### src/rtl/heartbeat_analyzer.sv
// heartbeat_analyzer
//   Rhythm-analysis stage feeding the AED control FSM. Measures the R-R
//   interval between accepted beat edges and reports whether a heartbeat is
//   present (H) and whether the rhythm is regular (R).
//
// Ports
//   clk          in   1  system clock, rising edge
//   reset        in   1  asynchronous, active-low reset
//   beat         in   1  beat detect level from the ECG front end (sync to clk)
//   H            out  1  heartbeat present (registered)
//   R            out  1  regular rhythm, never high while H is low (registered)
//   interval     out  W  last accepted R-R interval in cycles; held through LOST
//   int_valid    out  1  one-cycle strobe when interval updates
//   o_dbg_state  out  2  current FSM state (LOST=0, ACQUIRE=1, TRACK=2)
//
// Handshake: there is no back-pressure. int_valid is a pure strobe; a
// consumer must sample interval in the same cycle int_valid is high.
module heartbeat_analyzer #(
  parameter int TIMEOUT = 200,
  parameter int MIN_INT = 20,
  parameter int TOL     = 10,
  parameter int NREG    = 3,
  localparam int W      = $clog2(TIMEOUT + 2)
) (
  input  logic         clk,
  input  logic         reset,
  input  logic         beat,
  output logic         H,
  output logic         R,
  output logic [W-1:0] interval,
  output logic         int_valid,
  output logic [1:0]   o_dbg_state
);

  localparam int MW = $clog2(NREG + 1);

  localparam logic [W-1:0]  C_SAT  = W'(TIMEOUT + 1);
  localparam logic [W-1:0]  C_MAX  = W'(TIMEOUT);
  localparam logic [W-1:0]  C_MIN  = W'(MIN_INT);
  localparam logic [W-1:0]  C_TOL  = W'(TOL);
  localparam logic [W-1:0]  C_ONE  = W'(1);
  localparam logic [MW-1:0] C_NREG = MW'(NREG);

  typedef enum logic [1:0] {
    ST_LOST    = 2'd0,
    ST_ACQUIRE = 2'd1,
    ST_TRACK   = 2'd2
  } state_t;

  state_t        r_state, w_state_next;
  logic          r_beat_q;
  logic [W-1:0]  r_cnt, w_cnt_next;
  logic [W-1:0]  r_prev, w_prev_next;
  logic [MW-1:0] r_match, w_match_next;
  logic [W-1:0]  r_interval, w_interval_next;
  logic          r_int_valid, w_int_valid_next;
  logic          r_h, r_r;

  logic          w_edge;
  logic          w_sat;
  logic          w_in_window;
  logic [W-1:0]  w_diff;
  logic          w_regular;

  assign w_edge      = beat & ~r_beat_q;
  assign w_sat       = (r_cnt == C_SAT);
  assign w_in_window = (r_cnt >= C_MIN) && (r_cnt <= C_MAX);
  // Unsigned distance without wrap: subtract the smaller from the larger.
  assign w_diff      = (r_cnt >= r_prev) ? (r_cnt - r_prev) : (r_prev - r_cnt);
  assign w_regular   = (w_diff <= C_TOL);

  always_comb begin
    w_state_next     = r_state;
    w_cnt_next       = w_sat ? r_cnt : (r_cnt + C_ONE);
    w_prev_next      = r_prev;
    w_match_next     = r_match;
    w_interval_next  = r_interval;
    w_int_valid_next = 1'b0;

    case (r_state)
      ST_LOST: begin
        if (w_edge) begin
          w_state_next = ST_ACQUIRE;
          w_cnt_next   = C_ONE;
          w_match_next = '0;
        end
      end

      ST_ACQUIRE, ST_TRACK: begin
        if (w_edge && w_in_window) begin
          w_state_next     = ST_TRACK;
          w_cnt_next       = C_ONE;
          w_interval_next  = r_cnt;
          w_prev_next      = r_cnt;
          w_int_valid_next = 1'b1;
          if (r_state == ST_ACQUIRE || !w_regular) begin
            w_match_next = '0;
          end else if (r_match != C_NREG) begin
            w_match_next = r_match + MW'(1);
          end
        end else if (w_sat) begin
          // Timed out. An edge landing on this same cycle is judged as if we
          // were already LOST, so it immediately starts a fresh acquisition.
          w_match_next = '0;
          if (w_edge) begin
            w_state_next = ST_ACQUIRE;
            w_cnt_next   = C_ONE;
          end else begin
            w_state_next = ST_LOST;
          end
        end
      end

      default: begin
        w_state_next = ST_LOST;
        w_match_next = '0;
      end
    endcase
  end

  always_ff @(posedge clk or negedge reset) begin
    if (!reset) begin
      r_state     <= ST_LOST;
      r_beat_q    <= 1'b0;
      r_cnt       <= '0;
      r_prev      <= '0;
      r_match     <= '0;
      r_interval  <= '0;
      r_int_valid <= 1'b0;
      r_h         <= 1'b0;
      r_r         <= 1'b0;
    end else begin
      r_state     <= w_state_next;
      r_beat_q    <= beat;
      r_cnt       <= w_cnt_next;
      r_prev      <= w_prev_next;
      r_match     <= w_match_next;
      r_interval  <= w_interval_next;
      r_int_valid <= w_int_valid_next;
      r_h         <= (w_state_next == ST_TRACK);
      r_r         <= (w_state_next == ST_TRACK) && (w_match_next == C_NREG);
    end
  end

  assign H           = r_h;
  assign R           = r_r;
  assign interval    = r_interval;
  assign int_valid   = r_int_valid;
  assign o_dbg_state = r_state;

endmodule

### config.mk
export PLATFORM = ihp-sg13g2
export DESIGN_NAME = heartbeat_analyzer
export DESIGN_NICKNAME = d
export VERILOG_FILES = /design/src/rtl/heartbeat_analyzer.sv
export SDC_FILE = /design/constraint.sdc
export NUM_CORES = 1
export LEC_CHECK = 0
export BUFFER_PORTS_ARGS = -buffer_cell sg13g2_buf_2
export CAP_MARGIN = 15
export CORE_MARGIN = 17
export CORE_UTILIZATION = 45
export CTS_CLUSTER_DIAMETER = 30
export CTS_CLUSTER_SIZE = 5
export DETAILED_ROUTE_END_ITERATION = 10
export GPL_ROUTABILITY_DRIVEN = 0
export PLACE_DENSITY = 0.59
export SYNTH_ARGS = -nofsm -noshare
export SYNTH_HDL_FRONTEND = slang
export SYNTH_SLANG_ARGS = --single-unit
export TNS_END_PERCENT = 5
### constraint.sdc
create_clock -name clk -period 4.9 [get_ports clk]
set_input_delay 0.245 -clock clk [delete_from_list [all_inputs] [get_ports clk]]
set_output_delay 0.245 -clock clk [all_outputs]
set_load 0.005 [all_outputs]
==> results of run 1 <==
==> flip-flops by register name, summed over array words and instances (netlist names) <==
signal,count
R,1
int_valid,1
interval,8
o_dbg_state,2
r_beat_q,1
r_cnt,8
r_match,2
==> area by class of cell <==
| cell class | count | area (µm²) |
|---|---|---|
| clock buffer | 5 | 72.6 |
| timing repair buffer | 32 | 259 |
| clock inverter | 1 | 5.44 |
| multi-input combinational | 202 | 2020 |
| inverter | 15 | 81.6 |
| sequential | 23 | 1130 |
| fill | 447 | 3620 |
==> worst max path at each step <==
stage / endpoint / slack, ps / cells past startpoint
5_1_grt: r_match[0] / 2490 / 9
2_1_floorplan: r_match[0] / 3070 / 11
3_5_place_dp: r_match[0] / 2810 / 9
3_3_place_gp: r_match[0] / 2820 / 9
4_1_cts: r_match[0] / 2780 / 9
6_report: r_match[0] / 2780 / 9
==> layout by cell type, fill, tap and decap left out, types with 11 or more instances in the layout <==
cell type        instances
sg13g2_nand3_1          11
sg13g2_a21oi_1          13
sg13g2_buf_1            17
sg13g2_buf_2            15
sg13g2_inv_1            16
sg13g2_nor2_1           19
sg13g2_nor3_1           14
sg13g2_nand2b_1         13
sg13g2_dfrbpq_1         23
sg13g2_a221oi_1         11
sg13g2_nand2_1          25
sg13g2_o21ai_1          28
==> where the power goes <==
part	internal [mW]	total [mW]	switching (mW)
registers	0.333	0.373	0.0395
logic	0.242	0.566	0.325
clock network	0.0382	0.0790	0.0405
==> routing by layer <==
layer	track usage, %	up-vias	share of wire (%)
Metal1	-	966	-
Metal2	15.9	784	55
Metal3	9.82	33	43
Metal4	0	0	2.5
Metal5	0	-	0
==> through the flow <==
step	util [%]	power, mW	cells
final	49.7	1.02	278
after global routing	49.7	1.11	278
after CTS	49.7	1.02	278
after detailed placement	48.6	0.941	272
after global placement	48.6	0.946	272
after floorplan	-	0.831	256
==> cell usage after synthesis <==
| library cell | n |
|---|---|
| sg13g2_a21o_1 | 9 |
| sg13g2_a21oi_1 | 13 |
| sg13g2_a221oi_1 | 11 |
| sg13g2_and2_1 | 8 |
| sg13g2_and3_1 | 3 |
| sg13g2_and4_1 | 2 |
| sg13g2_buf_1 | 9 |
| sg13g2_buf_2 | 3 |
| sg13g2_buf_4 | 2 |
| sg13g2_buf_8 | 2 |
| sg13g2_dfrbpq_1 | 23 |
| sg13g2_inv_1 | 15 |
| sg13g2_mux2_1 | 5 |
| sg13g2_nand2_1 | 25 |
| sg13g2_nand2b_1 | 13 |
| sg13g2_nand2b_2 | 1 |
| sg13g2_nand3_1 | 11 |
| sg13g2_nand3b_1 | 2 |
| sg13g2_nand4_1 | 9 |
| sg13g2_nor2_1 | 19 |
| sg13g2_nor2b_1 | 9 |
| sg13g2_nor2b_2 | 1 |
| sg13g2_nor3_1 | 14 |
| sg13g2_nor4_1 | 3 |
| sg13g2_o21ai_1 | 28 |
| sg13g2_or2_1 | 2 |
| sg13g2_or3_1 | 2 |
| sg13g2_or3_2 | 1 |
| sg13g2_or4_1 | 3 |
| sg13g2_xnor2_1 | 5 |
| sg13g2_xor2_1 | 3 |
==> worst max-delay path, cell delays in order, from the launching register on <==
cell and delay, ps:
sg13g2_dfrbpq_1 240, sg13g2_nand2b_2 200, sg13g2_a221oi_1 250, sg13g2_nor4_1 120, sg13g2_a221oi_1 370, sg13g2_nand4_1 220, sg13g2_a21o_1 160, sg13g2_a221oi_1 220
sg13g2_nand2_1 120, sg13g2_o21ai_1 100
==> logic make-up (layout without fill, tap and decap cells) <==
kind of cell | count (synthesis) | in the layout | synth area share, %
buf+inv | 31 | 53 | 7.36
compound gates | 61 | 61 | 19.0
simple gates | 128 | 128 | 34.4
flops | 23 | 23 | 33.1
xor+xnor | 8 | 8 | 3.42
mux | 5 | 5 | 2.67
==> flow_metrics.env, run 1 <==
export IMPL_status="complete, no violations"
export IMPL_netlist_area_um2=3400
export IMPL_globalRouteOverflowTotal=0
export IMPL_place_worst_setup_slack_ps=2810
export IMPL_synth_cell_type_count=31
export IMPL_rows=22
export IMPL_metal2Wirelength_um=3380
export IMPL_worst_slew_pin_slew_ps=411
export IMPL_critical_path_peak_fanout=8
export IMPL_period_needed_ps=2120
export IMPL_clockBufferDepth=2
export IMPL_tritoncts_num_buffers=5
export IMPL_core_region_area_um2=7190
export IMPL_crit_arrival_ps=2190
export IMPL_cts_post_setup_buffers_inserted=0
export IMPL_timing_critical_path_from="r_cnt[3]"
export IMPL_rr_endpoint="r_match[0]"
export IMPL_synth_area_leaders="sg13g2_dfrbpq_1, sg13g2_o21ai_1, sg13g2_nand2_1"
export IMPL_antennaDiodeCount=0
export IMPL_report_final_hold_viol_count=0
export IMPL_drv_fanout=0
export IMPL_floorplan_die_height_um=121
export IMPL_routedWlPerCell_um=22.3
export IMPL_final_min_period_over_clock_period_pct=43.4
export IMPL_hold_ws_ps=145
export IMPL_detailroute_wirelength_metal4_um=154
export IMPL_detailedRoute_firstIterationViolations=76
export IMPL_tritoncts_clock_tree="done"
export IMPL_worst_hold_startpoint="beat"
export IMPL_yosys_register_bits=23
export IMPL_post_cts_resized=0
export IMPL_firstDrtPassIters=4
export IMPL_origin_of_the_critical_flop_to_flop_path="r_cnt[3]"
export IMPL_min_delay_path_class="input port to flip-flop"
export IMPL_worst_skew_pair_late_latency_ps=190
export IMPL_worst_setup_path_start_kind="flip-flop"
export IMPL_synth_top_area_cell="sg13g2_dfrbpq_1"
export IMPL_tap_cell_count=0
export IMPL_cts_root_buf="sg13g2_buf_4"
export IMPL_flow_area_growth_from_synthesis_pct=4.96
export IMPL_fin_ws_ps=2780
export IMPL_grt_usage_pct=6.25
export IMPL_io_buffer_count=15
export IMPL_metal3_wirelength_from_detailed_routing_um=2660
export IMPL_ant_nets=0
export IMPL_layout_drive_gt1_share_pct=8.27
export IMPL_crit_required_ps=4960
export IMPL_dp_final_hpwl_um=4840
export IMPL_cts_hold_fix_buffers=0
export IMPL_fp_dieArea_um2=14600
export IMPL_postSynthAreaPerCell_um2=13.3
export IMPL_timing_hold_worst_endpoint="r_beat_q"
export IMPL_final_setup_viol_count=0
export IMPL_grt_pass1_vias=1784
export IMPL_floorplan_initialDensity_pct=47.3
export IMPL_finClkSkew_ps=3.75
export IMPL_setup_worst_path_end_class="flip-flop"
export IMPL_grt_pass1_wl_um=10400
export IMPL_synth_top_cell_area_share_pct=33.1
export IMPL_path_clk_slew_ps=40
export IMPL_total_of_max_cap_violations=0
export IMPL_grt_max_degree=9
export IMPL_cellPowerDensity_nw_per_um2=285
export IMPL_antenna_found_initial=0
export IMPL_min_path_cells=1
export IMPL_yosysWarningCount=1
export IMPL_postSynthNetCount=259
export IMPL_die_width_um=121
export IMPL_wl_um=6190
export IMPL_synthCells=256
export IMPL_cts_max_level=2
export IMPL_power_static_leakage_nw=236
export IMPL_final_nets=282
export IMPL_power_ir_vdd_worst_uv=1600
export IMPL_detail_route_drc_violations=0
export IMPL_timing_slew_headroom_pct=83.6
export IMPL_dpl_instance_area_um2=3490
export IMPL_setup_repair_after_global_routing_missed_its_margin="no"
export IMPL_seq_total_area_yosys_pct=33.1
export IMPL_criticalPathCategory="flip-flop to flip-flop"
export IMPL_cts_sinks=23
export IMPL_timing_final_max_slew_violations=0
export IMPL_worst_r2r_setup_slack_ps=2780
export IMPL_fin_setup_tns_ps=0
export IMPL_ioPinCount=16
export IMPL_rr_worst_depth=9
export IMPL_max_clock_freq_ghz=0.471
export IMPL_route_detailed_vias_per_inst=6.41
export IMPL_final_cell_area_um2=3570
export IMPL_num_vias=1783
(Power assumes the default switching activity.)
==> run 2, diff against run 1 <==
- PLACE_DENSITY: 0.59 -> 0.62
- clock period: 4.9 -> 1.9 ns (I/O delays scaled with it)
==> flow_metrics.env, run 2 (synthesis gave the netlist of run 1 again) <==
export IMPL_status="complete, no violations"
export IMPL_worst_skew_pair_late_latency_ps=200
export IMPL_grt_pass1_wl_um=11000
export IMPL_criticalPathCategory="flip-flop to flip-flop"
export IMPL_routedWlPerCell_um=22.1
export IMPL_final_setup_viol_count=0
export IMPL_post_layout_nonfiller_instances=306
export IMPL_crit_required_ps=1960
export IMPL_total_of_max_cap_violations=0
export IMPL_clockBufferDepth=2
export IMPL_detail_route_drc_violations=0
export IMPL_die_width_um=121
export IMPL_critical_path_peak_fanout=5
export IMPL_dp_final_hpwl_um=5330
export IMPL_route_detailed_vias_per_inst=6.38
export IMPL_globalRouteOverflowTotal=0
export IMPL_drv_fanout=0
export IMPL_setup_repair_after_global_routing_missed_its_margin="yes"
export IMPL_rows=22
export IMPL_worst_slew_pin_slew_ps=420
export IMPL_cellPowerDensity_nw_per_um2=740
export IMPL_cts_root_buf="sg13g2_buf_4"
export IMPL_worst_setup_path_start_kind="flip-flop"
export IMPL_rr_worst_depth=10
export IMPL_period_needed_ps=1790
export IMPL_path_clk_slew_ps=50
export IMPL_min_delay_path_class="input port to asynchronous set/reset pin"
export IMPL_final_min_period_over_clock_period_pct=94.0
export IMPL_layout_drive_gt1_share_pct=13.1
export IMPL_hold_ws_ps=127
export IMPL_num_vias=1953
export IMPL_timing_final_max_slew_violations=0
export IMPL_antennaDiodeCount=0
export IMPL_report_final_hold_viol_count=0
export IMPL_ant_nets=0
export IMPL_multiInputGateArea_um2=2080
export IMPL_fp_dieArea_um2=14600
export IMPL_final_nets=310
export IMPL_layout_fillers=430
export IMPL_cts_sinks=23
export IMPL_grt_max_degree=9
export IMPL_finClkSkew_ps=10.3
export IMPL_timing_slew_headroom_pct=83.3
export IMPL_power_ir_vdd_worst_uv=3090
export IMPL_detailedRoute_firstIterationViolations=115
export IMPL_tritoncts_num_buffers=5
export IMPL_tritoncts_clock_tree="done"
export IMPL_layout_cells_most_common="sg13g2_buf_1"
export IMPL_mostFrequentLayoutCells="sg13g2_buf_1, sg13g2_o21ai_1, sg13g2_nand2_1"
export IMPL_grt_pass1_vias=1847
export IMPL_tap_cell_count=0
export IMPL_power_static_leakage_nw=223
export IMPL_antenna_found_initial=0
export IMPL_io_buffer_count=15
export IMPL_flow_area_growth_from_synthesis_pct=13.3
export IMPL_ioPinCount=16
export IMPL_firstDrtPassIters=4
export IMPL_core_region_area_um2=7190
export IMPL_setup_worst_path_end_class="flip-flop"
export IMPL_cts_max_level=2
export IMPL_floorplan_die_height_um=121
export IMPL_crit_arrival_ps=1850
export IMPL_regArea_um2=1140
export IMPL_max_clock_freq_ghz=0.560
export IMPL_place_detailed_instances=286
export IMPL_floorplan_initialDensity_pct=47.3
export IMPL_wl_um=6770
export IMPL_grt_usage_pct=6.49
run 2: what timing repair did:
action / in CTS / in global routing
hold endpoints to repair: 1 / 0
setup endpoints to repair: 0 / 3
hold buffers: 1 / 0
resized for setup: 0 / 16
setup buffers: 0 / 13
run 2: where the power goes:
group          internal, mW  total, mW  switching, mW
clock network        0.0988      0.209          0.110
registers             0.870      0.964         0.0946
logic                 0.754       1.68          0.924
run 2: worst max-delay path, cell delays in order, from the launching register on:
cell	delay, ps
sg13g2_dfrbpq_2	200
sg13g2_nor2b_1	80
sg13g2_or4_1	200
sg13g2_a21o_1	140
sg13g2_a221oi_1	250
sg13g2_buf_2	150
sg13g2_a21o_1	120
sg13g2_nand3_1	70
sg13g2_a221oi_1	230
sg13g2_nand2_1	120
sg13g2_o21ai_1	90
run 2: metal layers:
| metal | wire length (µm) | vias to the layer above | global-route usage (%) |
|---|---|---|---|
| Metal1 | - | 1025 | - |
| Metal2 | 3750 | 874 | 17.2 |
| Metal3 | 2790 | 54 | 9.62 |
| Metal4 | 231 | 0 | 0 |
| Metal5 | 0 | - | 0 |
run 2: per-stage QoR:
step	instance area (µm²)	utilization (%)	TNS [ps]	power (mW)	setup slack, ps
global placement	3590	50.0	0	2.49	107
finish	3850	53.6	0	2.85	114
CTS	3690	51.3	0	2.71	55.2
detailed placement	3590	50.0	0	2.50	66.4
global route	3850	53.6	-12.5	3.09	-9.10
floorplan	3400	-	0	2.14	68.7
run 2: path summary, 6_finish.rpt:
check | slack (ps) | endpoint | start
min | 130 | interval[5] | reset
min reg2reg | 290 | R | r_match[1]
max in group asynchronous | 1290 | int_valid | reset
max reg2reg | 110 | r_match[0] | r_cnt[4]
min in group clk | 290 | R | r_match[1]
max | 110 | r_match[0] | r_cnt[4]
run 2: area by class of cell:
type | count | share of cell area [%]
Multi-Input combinational cell | 202 | 53.9
Sequential cell | 23 | 29.5
Timing Repair Buffer | 60 | 12.3
Inverter | 15 | 2.17
Clock buffer | 5 | 1.88
Clock inverter | 1 | 0.141
